File: config.mk
export PLATFORM = ihp-sg13g2
export DESIGN_NAME = ball_control
export DESIGN_NICKNAME = d
export VERILOG_FILES = /design/src/rtl/ball_control.sv
export SDC_FILE = /design/constraint.sdc
export NUM_CORES = 1
export LEC_CHECK = 0
export BUFFER_PORTS_ARGS = -buffer_cell sg13g2_buf_2
export CORE_MARGIN = 30
export CORE_UTILIZATION = 40
export DETAILED_ROUTE_END_ITERATION = 6
export GPL_ROUTABILITY_DRIVEN = 0
export PLACE_DENSITY_LB_ADDON = 0.05
export SYNTH_ARGS = -nofsm -noshare
export SYNTH_HDL_FRONTEND = slang
export SYNTH_SLANG_ARGS = --single-unit
File: constraint.sdc
create_clock -name clk -period 1.6 [get_ports clk]
set_clock_uncertainty 0.05 [all_clocks]
set_input_delay 0.16 -clock clk [delete_from_list [all_inputs] [get_ports clk]]
set_output_delay 0.16 -clock clk [all_outputs]
set_load 0.02 [all_outputs]
File: src/rtl/ball_control.sv
// rtl/ball_control.sv - Pong ball engine: motion, bounces, misses, scores and ball pixel
`timescale 1ns/1ps

module ball_control #(
  parameter int BALL_SPEED    = 100,
  parameter int PADDLE_HEIGHT = 6,
  parameter int LEFT_X        = 2,
  parameter int RIGHT_X       = 60,
  parameter int Y_MIN         = 6,
  parameter int Y_MAX         = 28,
  parameter int X_MIN         = 0,
  parameter int X_MAX         = 63,
  parameter int CENTER_X      = 31,
  parameter int CENTER_Y      = 16,
  parameter int SCORE_HOLD    = 8,
  parameter int WIN_SCORE     = 9
) (
  input  logic       clk,
  input  logic       rst,
  input  logic       serve,
  input  logic [5:0] left_paddle_y,
  input  logic [5:0] right_paddle_y,
  input  logic [5:0] counter_x,
  input  logic [5:0] counter_y,
  output logic [5:0] ball_x,
  output logic [5:0] ball_y,
  output logic       draw_ball,
  output logic [3:0] score_left,
  output logic [3:0] score_right,
  output logic       point_pulse,
  output logic       game_over
);

  localparam int TW = (BALL_SPEED > 0) ? $clog2(BALL_SPEED + 1) : 1;
  localparam int HW = (SCORE_HOLD > 1) ? $clog2(SCORE_HOLD + 1) : 1;

  typedef enum logic [1:0] {
    S_IDLE,
    S_MOVE,
    S_SCORE,
    S_OVER
  } state_t;

  state_t          state_q, state_d;
  logic [TW-1:0]   tick_cnt_q;
  logic            tick;
  logic            serve_q;
  logic            serve_rise;
  logic [5:0]      ball_x_q, ball_x_d;
  logic [5:0]      ball_y_q, ball_y_d;
  logic            dir_x_q, dir_x_d;   // 1 = moving right
  logic            dir_y_q, dir_y_d;   // 1 = moving down
  logic [HW-1:0]   hold_cnt_q, hold_cnt_d;
  logic [3:0]      score_l_q, score_l_d;
  logic [3:0]      score_r_q, score_r_d;
  logic            point_q, point_d;
  logic            draw_q;

  // One-tick motion candidate, used only when the FSM is in MOVE
  logic [5:0]      step_x, step_y;
  logic            step_dx, step_dy;
  logic            miss_left, miss_right;

  // 7-bit views so paddle/ball range tests cannot wrap at the 64-row edge
  logic [6:0]      ball_x_w, ball_y_w, cx_w, cy_w, lpy_w, rpy_w;
  logic            left_zone, right_zone, draw_hit;

  assign tick       = (tick_cnt_q == TW'(BALL_SPEED));
  assign serve_rise = serve & ~serve_q;

  assign ball_x_w = {1'b0, ball_x_q};
  assign ball_y_w = {1'b0, ball_y_q};
  assign cx_w     = {1'b0, counter_x};
  assign cy_w     = {1'b0, counter_y};
  assign lpy_w    = {1'b0, left_paddle_y};
  assign rpy_w    = {1'b0, right_paddle_y};

  assign left_zone  = (ball_y_w + 7'd1 >= lpy_w) &&
                      (ball_y_w <= lpy_w + 7'(PADDLE_HEIGHT));
  assign right_zone = (ball_y_w + 7'd1 >= rpy_w) &&
                      (ball_y_w <= rpy_w + 7'(PADDLE_HEIGHT));

  assign draw_hit = (cx_w >= ball_x_w) && (cx_w <= ball_x_w + 7'd1) &&
                    (cy_w >= ball_y_w) && (cy_w <= ball_y_w + 7'd1);

  // Free-running step tick, independent of the game state
  always_ff @(posedge clk or posedge rst) begin
    if (rst) begin
      tick_cnt_q <= '0;
    end else if (tick) begin
      tick_cnt_q <= '0;
    end else begin
      tick_cnt_q <= tick_cnt_q + TW'(1);
    end
  end

  // Serve delayed one clk for rising-edge detection
  always_ff @(posedge clk or posedge rst) begin
    if (rst) begin
      serve_q <= 1'b0;
    end else begin
      serve_q <= serve;
    end
  end

  // Candidate next position: walls and paddles evaluated independently per axis
  always_comb begin
    step_x     = ball_x_q;
    step_y     = ball_y_q;
    step_dx    = dir_x_q;
    step_dy    = dir_y_q;
    miss_left  = 1'b0;
    miss_right = 1'b0;

    if (dir_y_q) begin
      if (ball_y_q + 6'd1 == 6'(Y_MAX)) begin
        step_dy = 1'b0;
        step_y  = ball_y_q - 6'd1;
      end else begin
        step_y  = ball_y_q + 6'd1;
      end
    end else begin
      if (ball_y_q == 6'(Y_MIN)) begin
        step_dy = 1'b1;
        step_y  = ball_y_q + 6'd1;
      end else begin
        step_y  = ball_y_q - 6'd1;
      end
    end

    if (!dir_x_q) begin
      if ((ball_x_q == 6'(LEFT_X + 2)) && left_zone) begin
        step_dx = 1'b1;
        step_x  = ball_x_q + 6'd1;
      end else if (ball_x_q == 6'(X_MIN)) begin
        miss_left = 1'b1;
      end else begin
        step_x  = ball_x_q - 6'd1;
      end
    end else begin
      if ((ball_x_q == 6'(RIGHT_X - 2)) && right_zone) begin
        step_dx = 1'b0;
        step_x  = ball_x_q - 6'd1;
      end else if (ball_x_q + 6'd1 == 6'(X_MAX)) begin
        miss_right = 1'b1;
      end else begin
        step_x  = ball_x_q + 6'd1;
      end
    end
  end

  // Game FSM next-state: serve, move, score hold, game over
  always_comb begin
    state_d    = state_q;
    ball_x_d   = ball_x_q;
    ball_y_d   = ball_y_q;
    dir_x_d    = dir_x_q;
    dir_y_d    = dir_y_q;
    hold_cnt_d = hold_cnt_q;
    score_l_d  = score_l_q;
    score_r_d  = score_r_q;
    point_d    = 1'b0;

    case (state_q)
      S_IDLE: begin
        ball_x_d = 6'(CENTER_X);
        ball_y_d = 6'(CENTER_Y);
        if (serve_rise) begin
          state_d = S_MOVE;
        end
      end

      S_MOVE: begin
        if (tick) begin
          if (miss_left || miss_right) begin
            // Ball stays where it missed so the loss is visible during the hold
            state_d    = S_SCORE;
            hold_cnt_d = '0;
            point_d    = 1'b1;
            if (miss_left && (score_r_q < 4'(WIN_SCORE))) begin
              score_r_d = score_r_q + 4'd1;
            end
            if (miss_right && (score_l_q < 4'(WIN_SCORE))) begin
              score_l_d = score_l_q + 4'd1;
            end
          end else begin
            ball_x_d = step_x;
            ball_y_d = step_y;
            dir_x_d  = step_dx;
            dir_y_d  = step_dy;
          end
        end
      end

      S_SCORE: begin
        if (tick) begin
          if (hold_cnt_q == HW'(SCORE_HOLD - 1)) begin
            if ((score_l_q == 4'(WIN_SCORE)) || (score_r_q == 4'(WIN_SCORE))) begin
              state_d = S_OVER;
            end else begin
              // dir_x still points at the side that conceded, so the next
              // serve travels toward that player
              ball_x_d = 6'(CENTER_X);
              ball_y_d = 6'(CENTER_Y);
              dir_y_d  = 1'b1;
              state_d  = S_IDLE;
            end
          end else begin
            hold_cnt_d = hold_cnt_q + HW'(1);
          end
        end
      end

      S_OVER: begin
        if (serve_rise) begin
          score_l_d = '0;
          score_r_d = '0;
          ball_x_d  = 6'(CENTER_X);
          ball_y_d  = 6'(CENTER_Y);
          dir_x_d   = 1'b1;
          dir_y_d   = 1'b1;
          state_d   = S_IDLE;
        end
      end

      default: begin
        state_d = S_IDLE;
      end
    endcase
  end

  // Game state registers
  always_ff @(posedge clk or posedge rst) begin
    if (rst) begin
      state_q    <= S_IDLE;
      ball_x_q   <= 6'(CENTER_X);
      ball_y_q   <= 6'(CENTER_Y);
      dir_x_q    <= 1'b1;
      dir_y_q    <= 1'b1;
      hold_cnt_q <= '0;
      score_l_q  <= '0;
      score_r_q  <= '0;
      point_q    <= 1'b0;
    end else begin
      state_q    <= state_d;
      ball_x_q   <= ball_x_d;
      ball_y_q   <= ball_y_d;
      dir_x_q    <= dir_x_d;
      dir_y_q    <= dir_y_d;
      hold_cnt_q <= hold_cnt_d;
      score_l_q  <= score_l_d;
      score_r_q  <= score_r_d;
      point_q    <= point_d;
    end
  end

  // Ball pixel flag, one clk behind the scan counters
  always_ff @(posedge clk or posedge rst) begin
    if (rst) begin
      draw_q <= 1'b0;
    end else begin
      draw_q <= draw_hit;
    end
  end

  assign ball_x      = ball_x_q;
  assign ball_y      = ball_y_q;
  assign draw_ball   = draw_q;
  assign score_left  = score_l_q;
  assign score_right = score_r_q;
  assign point_pulse = point_q;
  assign game_over   = (state_q == S_OVER);

endmodule

## Word-level counts from Yosys, hierarchy flattened

Index checks and enable logic that the tools add are counted.

- Register bits: 38
- Input port bits: 27

- Bitwise gates (word level): 2
- Eq/ne operators: 25
- Magnitude comparators: 10
- Muxes and demuxes: 70
- Reductions and logical operators: 24
- Add/sub/neg operators: 12

Operators with widths:

| kind | number |
|---|---|
| two-way mux 6 bit | 20 |
| case mux 6 bit (4 select lines) | 2 |
| two-way mux 4 bit | 11 |
| less-or-equal comparator 6 x 7 -> 1 bit | 4 |
| case mux 4 bit (2 select lines) | 3 |
| two-way mux 1 bit | 23 |
| != test 2 bit (second input constant) | 10 |
| AND reduction 5 bit | 3 |
| adder 6 x 1 -> 7 bit (second input constant) | 2 |
| adder 6 x 3 -> 7 bit (second input constant) | 2 |
| >= comparator 7 x 6 -> 1 bit | 2 |
| two-way mux 2 bit | 7 |
| adder 4 x 1 -> 4 bit (second input constant) | 3 |
| adder 6 x 1 -> 6 bit (second input constant) | 2 |
| equality test 6 x 3 -> 1 bit (second input constant) | 2 |
| equality test 6 bit (second input constant) | 2 |
| >= comparator 6 bit | 2 |
| AND reduction 6 bit | 2 |
| subtractor 6 x 1 -> 6 bit (second input constant) | 2 |
| logical AND 1 bit | 9 |
| equality test 4 bit (second input constant) | 2 |
| < comparator 4 bit (second input constant) | 2 |
| != test 4 bit (second input constant) | 2 |
| case mux 2 bit (4 select lines) | 1 |
| other kinds (20) | 23 |

## Logic depth before layout (Yosys ltp)

Gate-level depths: netlist of the first run.

- Depth in word-level cells: 11
- Depth in mapped cells: 11
- Mapped depth without buffers: 8

## Least setup slack after synthesis of the first run

No wires, ideal clock.

- Path kind: register -> register
- Start point: register tick_cnt_q[0]
- End point: register ball_x_q[1], in the netlist ball_x[1]
- Library setup time: 0.127 ns
- Setup slack: 0.106 ns
- Data arrival time: 1.316 ns
- Data required time: 1.423 ns
- Cell stages (with the launch flop): 12
- Period minus slack after synthesis: 1.494 ns
- Cell sequence: dfrbpq_1 -> or3_1 -> buf_4 -> or4_1 -> buf_4 -> or3_1 -> buf_4 -> a21oi_2 -> o21ai_1 -> and2_1 -> mux2_1 -> a22oi_1

- Longest elaborated chain between the ends: 3
- Elaborated cells between the ends (all ways): 4

Ends and longest elaborated chain:

| item | RTL line | source |
|---|---|---|
| start, declared | 45 | `logic [TW-1:0] tick_cnt_q;` |
| start signal, assigned | 93 | `tick_cnt_q <= tick_cnt_q + TW'(1);` |
| equality test 7 bit (*) | 68 | `assign tick = (tick_cnt_q == TW'(BALL_SPEED));` |
| != test 2 bit (no line) | -- |  |
| AND reduction 8 bit (no line) (*) | -- |  |
| end signal, assigned | 236 | `ball_x_q <= 6'(CENTER_X);` |
| end signal, assigned | 246 | `ball_x_q <= ball_x_d;` |
| end, declared | 49 | `logic [5:0] ball_x_q, ball_x_d;` |

Mark *: on every way between the ends. The rest lies on a longest branch, timed or not.
A chain may end at the register's enable or synchronous reset.

## Worst setup path in the final report of the first run

- Start point: register ball_y_q[0], in the netlist ball_y[0]
- End point: register dir_x_q

- Longest elaborated chain between the ends: 9
- Elaborated cells between the ends (all ways): 22

Ends and longest elaborated chain:

| item | RTL line | source |
|---|---|---|
| start, declared | 50 | `logic [5:0] ball_y_q, ball_y_d;` |
| start signal, assigned | 237 | `ball_y_q <= 6'(CENTER_Y);` |
| start signal, assigned | 247 | `ball_y_q <= ball_y_d;` |
| adder 6 x 1 -> 7 bit | 78, 80 |  |
| >= comparator 7 x 6 -> 1 bit (on tied branches) | 78, 80 |  |
| logical AND 1 bit (on tied branches) | 78, 80 |  |
| logical AND 1 bit (on tied branches) | 132, 141 |  |
| two-way mux 1 bit (on tied branches) | 132, 141 |  |
| two-way mux 1 bit | 131 | `if (!dir_x_q) begin` |
| two-way mux 1 bit or logical OR 1 bit (tied branches) | 175 | `if (miss_left \|\| miss_right) begin` |
| two-way mux 1 bit or != test 2 bit (tied branches) | -- |  |
| case mux 1 bit (2 select lines) or AND reduction 4 bit (tied branches) | -- |  |
| end signal, assigned | 248 | `dir_x_q <= dir_x_d;` |
| end, declared | 51 | `logic dir_x_q, dir_x_d;` |

Parallel ways exist; a longest one is shown, timed or not. The select of a mux whose other input is x is not followed.

==> impl_results.md, run 1 <==
* Run status: finished clean
* Pwr Density at ~320 mW/mm^2
* Comb power frac at about 20%
* Fill count at ~970
* Wire per inst at between 20 and 25 um
* Syn Std Cell Area at 0.00613 mm^2
* Cell Area, Placed at approximately 0.0066 mm^2
* Top routing layer in use: Metal4
* End-of-flow core utilization at between 40% and 50%
* Crit path launch type: register
* Chip width at around 180 um
* Max-fanout violation count at 0
* Compound-Gate Fraction of Synth Area at a little under a fifth
* Overflow after GRT at 0
* Mux share of post-synthesis cell area at 0.888%
* Global-route wire length before repair at between 20 and 25 mm
* Synth-to-Final Area Change at 10.6%
* Post-Layout Inst Area at around 0.0068 mm^2
* Seq/Total Area, Yosys at between 30% and 40%
* DR WL Metal3 at a little under 6 mm
* CTS tree: built
* Worst setup EP type: register
* Die ar. at 0.0338 mm^2
* Number of synthesized register bits at 38
* Critical path arrival at roughly 1.6 ns
* XOR/XNOR Fraction of Synth Area at under 10%
* Core region area at 0.0149 mm^2
* Maximum vdd drop at approximately 3.3 mV
* Share of the synthesized area in the top cell type at between 30 and 40%
* Final Hold Violating Endpoints at 0
* Largest net degree at the start of global routing at 9
* CP Data Required Time at ~1.7 ns
* TritonCTS Buffers at 9
* Share of cells above drive strength 1 at between 10% and 20%
* Crit-path max FO at 7
* Drt first-iter violations at around 140
* Final Cycle Share at about 94%
* Syn Nets at around 500
* Post-DR vias/cell at 6.18
* Critical path type: register to register
* Most frequent cells in the layout: 60 x o21ai_1, 59 x buf_1, 53 x buf_2
* Die height at about 180 um
* Switching Share at a little under a quarter
* Initial core utilization at between 40% and 50%
* Fin. max-slew vios at 0
* CTS root buf: buf_4
* Gr usage total at 5.44%
* CTS sink cnt at 38
* FP Rows at 32
* Clock Power Share at roughly 20%
* DRC errors left at 0
* # diodes at 0
* Synthesized area per cell at 13.0 um^2
* Largest family of logic cells by synthesized area: simple AND/OR/NAND/NOR gates
* RSZ-0062 raised after global routing: true
* Synth top area cells: dfrbpq_1 30%, o21ai_1 8.9%, nor2_1 6.2%, a21oi_1 4.3%, nand2_1 4.1%
* Port-buffer cells at slightly below 50
* Worst-Margin Slew at a little under 0.3 ns
* N_taps at 0
* Clk buf depth at 2
* Net Switching at 502 uW
* Max-Cap Viols at 0
* Vias at 3465
* Commonest non-fill, non-tap cell in the layout: o21ai_1
* Slew HR at about nine tenths
* Hold_ws at approximately 0.15 ns
* Number of global-route vias before repair at around 3.5k
* Final WL at between 10 and 15 mm
* Antenna violations before repair at 0
* Total power at 2.19 mW
* Detail Route Antenna Nets at 0
* Mapped Cells at between 400 and 500
* # H-tree levels at 3
* Clock Pin Slew Worst Setup and Hold Paths at 0.04 ns
* Syn. warnings at 1
* Largest area contributor in the netlist: dfrbpq_1
* Internal Dissipation at approximately 1.7 mW
* Detailed Routing Iterations Pass 1 at 4
* Ys flop type: dfrbpq_1
* IO Count at 50
* Fraction of the mapped netlist area in simple logic gates at between 30% and 40%
* Final setup viols at 0
* Worst-Skew Late Latency at about 0.23 ns
* Fin nets at roughly 600
* Metal4 wire length at 288 um
* Final HPWL DP at approximately 11 mm
* Post-layout min period at ~1.5 ns
* Metal2 Wirelength at 7.33 mm
* Hold Crit Class: primary input to register
* Sequential Power Share at 59.8%
* Synth cell types at 40
* Max Clk Rate at around 670 MHz
* Static leakage at around 530 nW
==> flip-flops by register name (all words and copies together), names as in the netlist <==
register	flops
tick_cnt_q	7
ball_x	6
ball_y	6
hold_cnt_q	4
score_left	4
score_right	4
state_q	2
dir_x_q	1
dir_y_q	1
draw_ball	1
point_pulse	1
serve_q	1
==> layout make-up <==
| type | count | area, um^2 | area share (%) |
|---|---|---|---|
| clock inverters | 2 | 10.9 | 0.161 |
| clock buffers | 9 | 131 | 1.93 |
| inverters | 27 | 158 | 2.33 |
| multi-input cells | 371 | 3660 | 54.1 |
| flip-flops and latches | 38 | 1860 | 27.5 |
| repair buffers | 114 | 949 | 14.0 |
==> power groups by stage <==
| stage | Clock, mW | Combinational (mW) | Sequential (mW) |
|---|---|---|---|
| after detailed placement | 0 | 0.439 | 1.32 |
| after CTS | 0.459 | 0.441 | 1.31 |
| after global routing | 0.494 | 0.491 | 1.31 |
| after global placement | 0 | 0.439 | 1.33 |
| after floorplan | 0 | 0.352 | 1.31 |
| final | 0.441 | 0.440 | 1.31 |
==> kinds of logic after synthesis <==
kind of cell,Yosys count
flip-flops,38
AO/OA/AOI/OAI,118
AND/OR/NAND/NOR,225
buffers and inverters,63
XOR/XNOR,25
multiplexers,3
==> stage by stage <==
stage                     setup WS, ns   TNS, ns  cells
after floorplan                  0.106         0    472
after global placement          0.0783         0    547
after detailed placement        0.0841         0    547
after CTS                       0.0674         0    559
after global routing          -0.00146  -0.00146    561
final                           0.0966         0    561
==> path summary, 6_finish.rpt <==
check | from | end | slack, ns | cells past startpoint
worst max-delay path | ball_y[0] | dir_x_q | 0.1 | 9
worst min-delay path | counter_x[5] | draw_ball | 0.15 | 4
worst max register to register | ball_y[0] | dir_x_q | 0.1 | 9
worst min register to register | hold_cnt_q[3] | hold_cnt_q[3] | 0.23 | 1
max in group asynchronous | rst | score_left[2] | 0.84 | 4
min in group asynchronous | rst | ball_y[3] | 0.16 | 2
==> critical path: stages, from the launching register on <==
cell and delay, ns:
dfrbpq_1 0.25, nand2b_1 0.10, o21ai_1 0.13, nand3_1 0.16, a22oi_1 0.12, or4_1 0.12, nand4_1 0.10, buf_2 0.11
a221oi_1 0.16, nor3_1 0.07
==> synthesized netlist by cell type (all sizes together) (7+ instances only) <==
master	number
o21ai	60
nor2	55
dfrbpq	38
buf	36
nand2	36
a21oi	31
inv	27
nor3	26
nand3	19
nand2b	14
nor2b	14
nor4	14
xor2	14
or2	12
a22oi	11
and2	11
xnor2	11
or3	10
a21o	9
a221oi	7
nand4	7
==> repair_timing <==
| item | CTS | global route |
|---|---|---|
| hold buffers | 1 | 0 |
| gates resized for setup | 0 | 6 |
| setup endpoints to repair | 0 | 3 |
| setup buffers | 0 | 2 |
| hold endpoints to repair | 1 | 0 |
==> routing by layer <==
metal,track usage (%),up-vias
Metal2,14.1,1559
Metal4,0,0
Metal5,0,-
Metal3,8.29,72
Metal1,-,1834
No activity file was read; power rests on OpenSTA's default activity.
==> run 2: changes to the inputs <==
- RECOVER_POWER: default -> 50
==> impl_results.md, run 2 (synthesis results as in run 1) <==
* Crit-path max FO at 7
* Gr usage total at approximately 5.4%
* Crit path launch type: register
* Metal4 wire length at a little under 300 um
* Max-fanout violation count at 0
* FP Rows at 32
* R2R cell count at 9
* DR WL Metal3 at ~5.8 mm
* Metal2 Wirelength at between 7 and 8 mm
* Port-buffer cells at approximately 50
* Final WL at 13.4 mm
* # diodes at 0
* CTS root buf: buf_4
* Final setup viols at 0
* CP Data Required Time at roughly 1.7 ns
* Synth-to-Final Area Change at 10.3%
* Most frequent cells in the layout: 67 x buf_1, 60 x o21ai_1, 52 x nor2_1
* Share of cells above drive strength 1 at about 14%
* Clk buf depth at 2
* Overflow after GRT at 0
* CTS sink cnt at 38
* Drt first-iter violations at 157
* Max reg flops at 7
* # H-tree levels at 3
* Final Cycle Share at between 90 and 100%
* End-of-flow core utilization at between 40% and 50%
* Worst-Margin Slew at between 0.2 and 0.3 ns
* Fin. max-slew vios at 0
* IO Count at 50
* Cell Area, Placed at 0.00657 mm^2
* Static leakage at 527 nW
* Post-Layout Inst Area at around 0.0068 mm^2
* Number of global-route vias before repair at 3453
* Top register by number of flip-flops: tick_cnt_q
* Hold Crit Class: primary input to register
* Reg2Reg Launch Point: ball_y[0]
* Global-route wire length before repair at roughly 22 mm
* Max-Cap Viols at 0
* Core region area at 0.0149 mm^2
* Largest net degree at the start of global routing at 9
* Post-layout min period at between 1.5 and 2 ns
* Max Clk Rate at ~660 MHz
* Final Hold Violating Endpoints at 0
* DRC errors left at 0
* Die height at 184 um
* Multi-input logic area at 0.00366 mm^2
* RSZ-0062 raised after global routing: true
* Pwr Density at around 320 mW/mm^2
* Maximum vdd drop at ~3.3 mV
* Worst-Skew Late Latency at 0.23 ns
* Register area at 0.00186 mm^2
* Detail Route Antenna Nets at 0
* Critical path arrival at about 1.6 ns
* Worst setup EP type: register
* Worst setup endpoint: dir_x_q
* Reg2Reg Setup Slack at approximately 0.096 ns
* Clock Pin Slew Worst Setup and Hold Paths at approximately 0.04 ns
* Die ar. at 0.0338 mm^2
* Initial core utilization at 41.1%
* Critical path type: register to register
* Fin nets at about 590
* Post-DR vias/cell at 6.14
* Chip width at about 180 um
* Wire per inst at between 20 and 25 um
* TNS Setup at 0 ns
* Run status: finished clean
* Final HPWL DP at ~11 mm
* Commonest non-fill, non-tap cell in the layout: buf_1
* Vias at around 3.4k
* Antenna violations before repair at 0
* Reg2reg end: dir_x_q
* CP Launch Point: ball_y[0]
* Fill count at 970
* TritonCTS Buffers at 9
* N_taps at 0
* CTS tree: built
* Slew HR at between 80% and 90%
* Detailed Routing Iterations Pass 1 at 4
[run 2: changes by cell type in the layout (fill, tap and decap cells not counted)]
cell   delta
buf_1     +8
buf_2     -8
[run 2: layout make-up]
| type | instances | share of cell area [%] |
|---|---|---|
| clock buffers | 9 | 1.93 |
| clock inverters | 2 | 0.161 |
| inverters | 27 | 2.33 |
| multi-input cells | 371 | 54.2 |
| flip-flops and latches | 38 | 27.6 |
| repair buffers | 114 | 13.8 |
[run 2: routing by layer]
| layer | track usage [%] | share of wire (%) | up-vias |
|---|---|---|---|
| Metal3 | 8.29 | 43 | 66 |
| Metal5 | 0 | 0 | - |
| Metal4 | 0 | 2.2 | 0 |
| Metal1 | - | - | 1834 |
| Metal2 | 14.1 | 55 | 1543 |
[run 2: worst min-delay path by stage]
stage	start	end	slack, ns	cells after the start
after floorplan	serve	serve_q	0.14	0
after global placement	serve	serve_q	0.21	1
after detailed placement	serve	serve_q	0.21	1
after CTS	counter_x[5]	draw_ball	0.14	4
after global routing	rst	ball_y[1]	0.15	2
final	counter_x[5]	draw_ball	0.15	4
[run 2: critical path: stages (launching register included)]
cell and delay [ns]:
dfrbpq_1 0.25, nand2b_1 0.10, o21ai_1 0.13, nand3_1 0.16, a22oi_1 0.12, or4_1 0.12
nand4_1 0.10, buf_2 0.11, a221oi_1 0.16, nor3_1 0.07
[run 2: metrics by stage]
step	hold WS, ns	total power [mW]	cells	setup WS, ns
after detailed placement	0.211	1.76	547	0.0841
after CTS	0.143	2.21	559	0.0674
after global routing	0.147	2.29	561	-0.00146
after global placement	0.208	1.76	547	0.0783
after floorplan	0.142	1.66	472	0.106
final	0.149	2.19	561	0.0958
[run 2: what timing repair did]
action                                  CTS  global route
setup buffers                             0             2
gates resized for setup                   0             6
endpoints found under the hold margin     1             0
hold buffers                              1             0
endpoints found under the setup margin    0             3
[run 2: power breakdown]
part / total (mW) / internal (mW) / switching (mW)
registers: 1.31 / 1.29 / 0.0189
clock network: 0.439 / 0.210 / 0.229
logic: 0.438 / 0.187 / 0.252
total: 2.19 / 1.69 / 0.499
==> run 3: changes to the inputs <==
- CORE_ASPECT_RATIO: default -> 0.6
- clock period: 1.6 -> 1.8 ns (I/O delays scaled with it)
==> impl_results.md, run 3 (synthesis results as in run 1) <==
* Run status: finished clean
* Final Hold Violating Endpoints at 0
* Gr usage total at roughly 5.7%
* Hold Crit Class: primary input to register
* Max Clk Rate at ~590 MHz
* Vias at 3375
* Max reg flops at 7
* Crit path launch type: register
* Worst-Skew Late Latency at 0.18 ns
* # H-tree levels at 3
* RSZ-0062 raised after global routing: false
* Hold depth at 1
* Metal4 wire length at between 100 and 150 um
* Fin nets at approximately 570
* Critical path type: register to register
* Die ar. at 0.0343 mm^2
* TritonCTS Buffers at 9
* Chip width at 220 um
* Final WL at between 10 and 15 mm
* Drt first-iter violations at about 120
* Post-layout min period at ~1.7 ns
* Maximum vdd drop at between 9 and 10 mV
* CTS tree: built
* DRC errors left at 0
* Overflow after GRT at 0
* Clock Pin Slew Worst Setup and Hold Paths at roughly 0.030 ns
* Post-CTS Setup Bufs at 0
* Max-fanout violation count at 0
* Critical path arrival at between 1.5 and 2 ns
* Hold_ws at approximately 0.048 ns
* R2R cell count at 9
* Worst-Margin Slew at between 0.3 and 0.4 ns
* Metal2 Wirelength at 6.36 mm
* Largest net degree at the start of global routing at 9
* Detail Route Antenna Nets at 0
* Final HPWL DP at around 12 mm
* Commonest non-fill, non-tap cell in the layout: o21ai_1
* Top register by number of flip-flops: tick_cnt_q
* CTS root buf: buf_8
* Antenna violations before repair at 0
* # diodes at 0
* Post-DR vias/cell at 6.24
* Slew HR at around 85%
* Worst setup EP type: register
* N_taps at 0
* Wire per inst at approximately 27 um
* Setup ws final at between 0.1 and 0.15 ns
* Synth-to-Final Area Change at 8.74%
* Crit-path max FO at 8
* IO Count at 50
* Initial core utilization at between 40% and 50%
* FP Rows at 25
* Most frequent cells in the layout: 60 x o21ai_1, 52 x nor2_1, 51 x buf_1
* Fin. max-slew vios at 0
* Worst slack, placed at ~0.12 ns
* Detailed Routing Iterations Pass 1 at 4
* CP Data Required Time at around 1.8 ns
* Die height at 156 um
* CTS sink cnt at 38
* Max-Cap Viols at 0
* Number of global-route vias before repair at approximately 3.6k
* Final Cycle Share at ~94%
* Core region area at between 0.015 and 0.02 mm^2
* DR WL Metal3 at roughly 8.2 mm
* Static leakage at ~550 nW
* Clk buf depth at 2
* Pwr Density at ~320 mW/mm^2
* Total power at approximately 2.2 mW
* Global-route wire length before repair at roughly 23 mm
* Share of cells above drive strength 1 at 13.1%
* Port-buffer cells at between 40 and 50
* Final setup viols at 0
* TNS Setup at 0 ns
-- run 3: routing by layer --
layer / share of wire, % / vias to the layer above / track usage [%]
Metal5: 0 / - / 0
Metal4: 0.90 / 0 / 0
Metal3: 56 / 34 / 11.8
Metal2: 43 / 1550 / 11.0
Metal1: - / 1791 / -
-- run 3: final cells by class --
class | instances | area (um^2)
fill | 979 | 8400
multi-input combinational | 371 | 3650
sequential | 38 | 1860
timing repair buffer | 94 | 775
clock buffer | 9 | 212
inverter | 27 | 158
clock inverter | 2 | 10.9
-- run 3: repair_timing --
item | in CTS | in global routing
hold buffers | 0 | 0
resized for setup | 0 | 1
endpoints found under the setup margin | 0 | 2
hold endpoints to repair | 0 | 0
-- run 3: where the power goes --
part | internal (mW) | switching [mW]
Sequential | 1.15 | 0.0284
Combinational | 0.137 | 0.228
Clock | 0.370 | 0.237
-- run 3: final timing paths --
kind                       slack, ns     startpoint       endpoint
max                             0.11      ball_y[1]      ball_x[1]
max in group asynchronous       0.92            rst  hold_cnt_q[3]
min in group asynchronous       0.26            rst      ball_x[3]
max reg2reg                     0.11      ball_y[1]      ball_x[1]
min reg2reg                     0.22  hold_cnt_q[3]  hold_cnt_q[3]
min                             0.05          serve        serve_q
-- run 3: through the flow --
step | cell area [um^2] | utilization (%) | std cells
floorplan | 6130 | - | 472
global placement | 6440 | 42.8 | 529
detailed placement | 6450 | 42.8 | 530
CTS | 6680 | 44.3 | 541
global route | 6660 | 44.2 | 541
finish | 6660 | 44.2 | 541
-- run 3: worst max-delay path: stages, from the launching register on --
cell	delay (ns)
dfrbpq_1	0.22
buf_1	0.12
buf_1	0.15
nor4_1	0.29
a21o_1	0.17
o21ai_1	0.11
a21o_1	0.14
a221oi_1	0.09
a21oi_1	0.13
a22oi_1	0.09
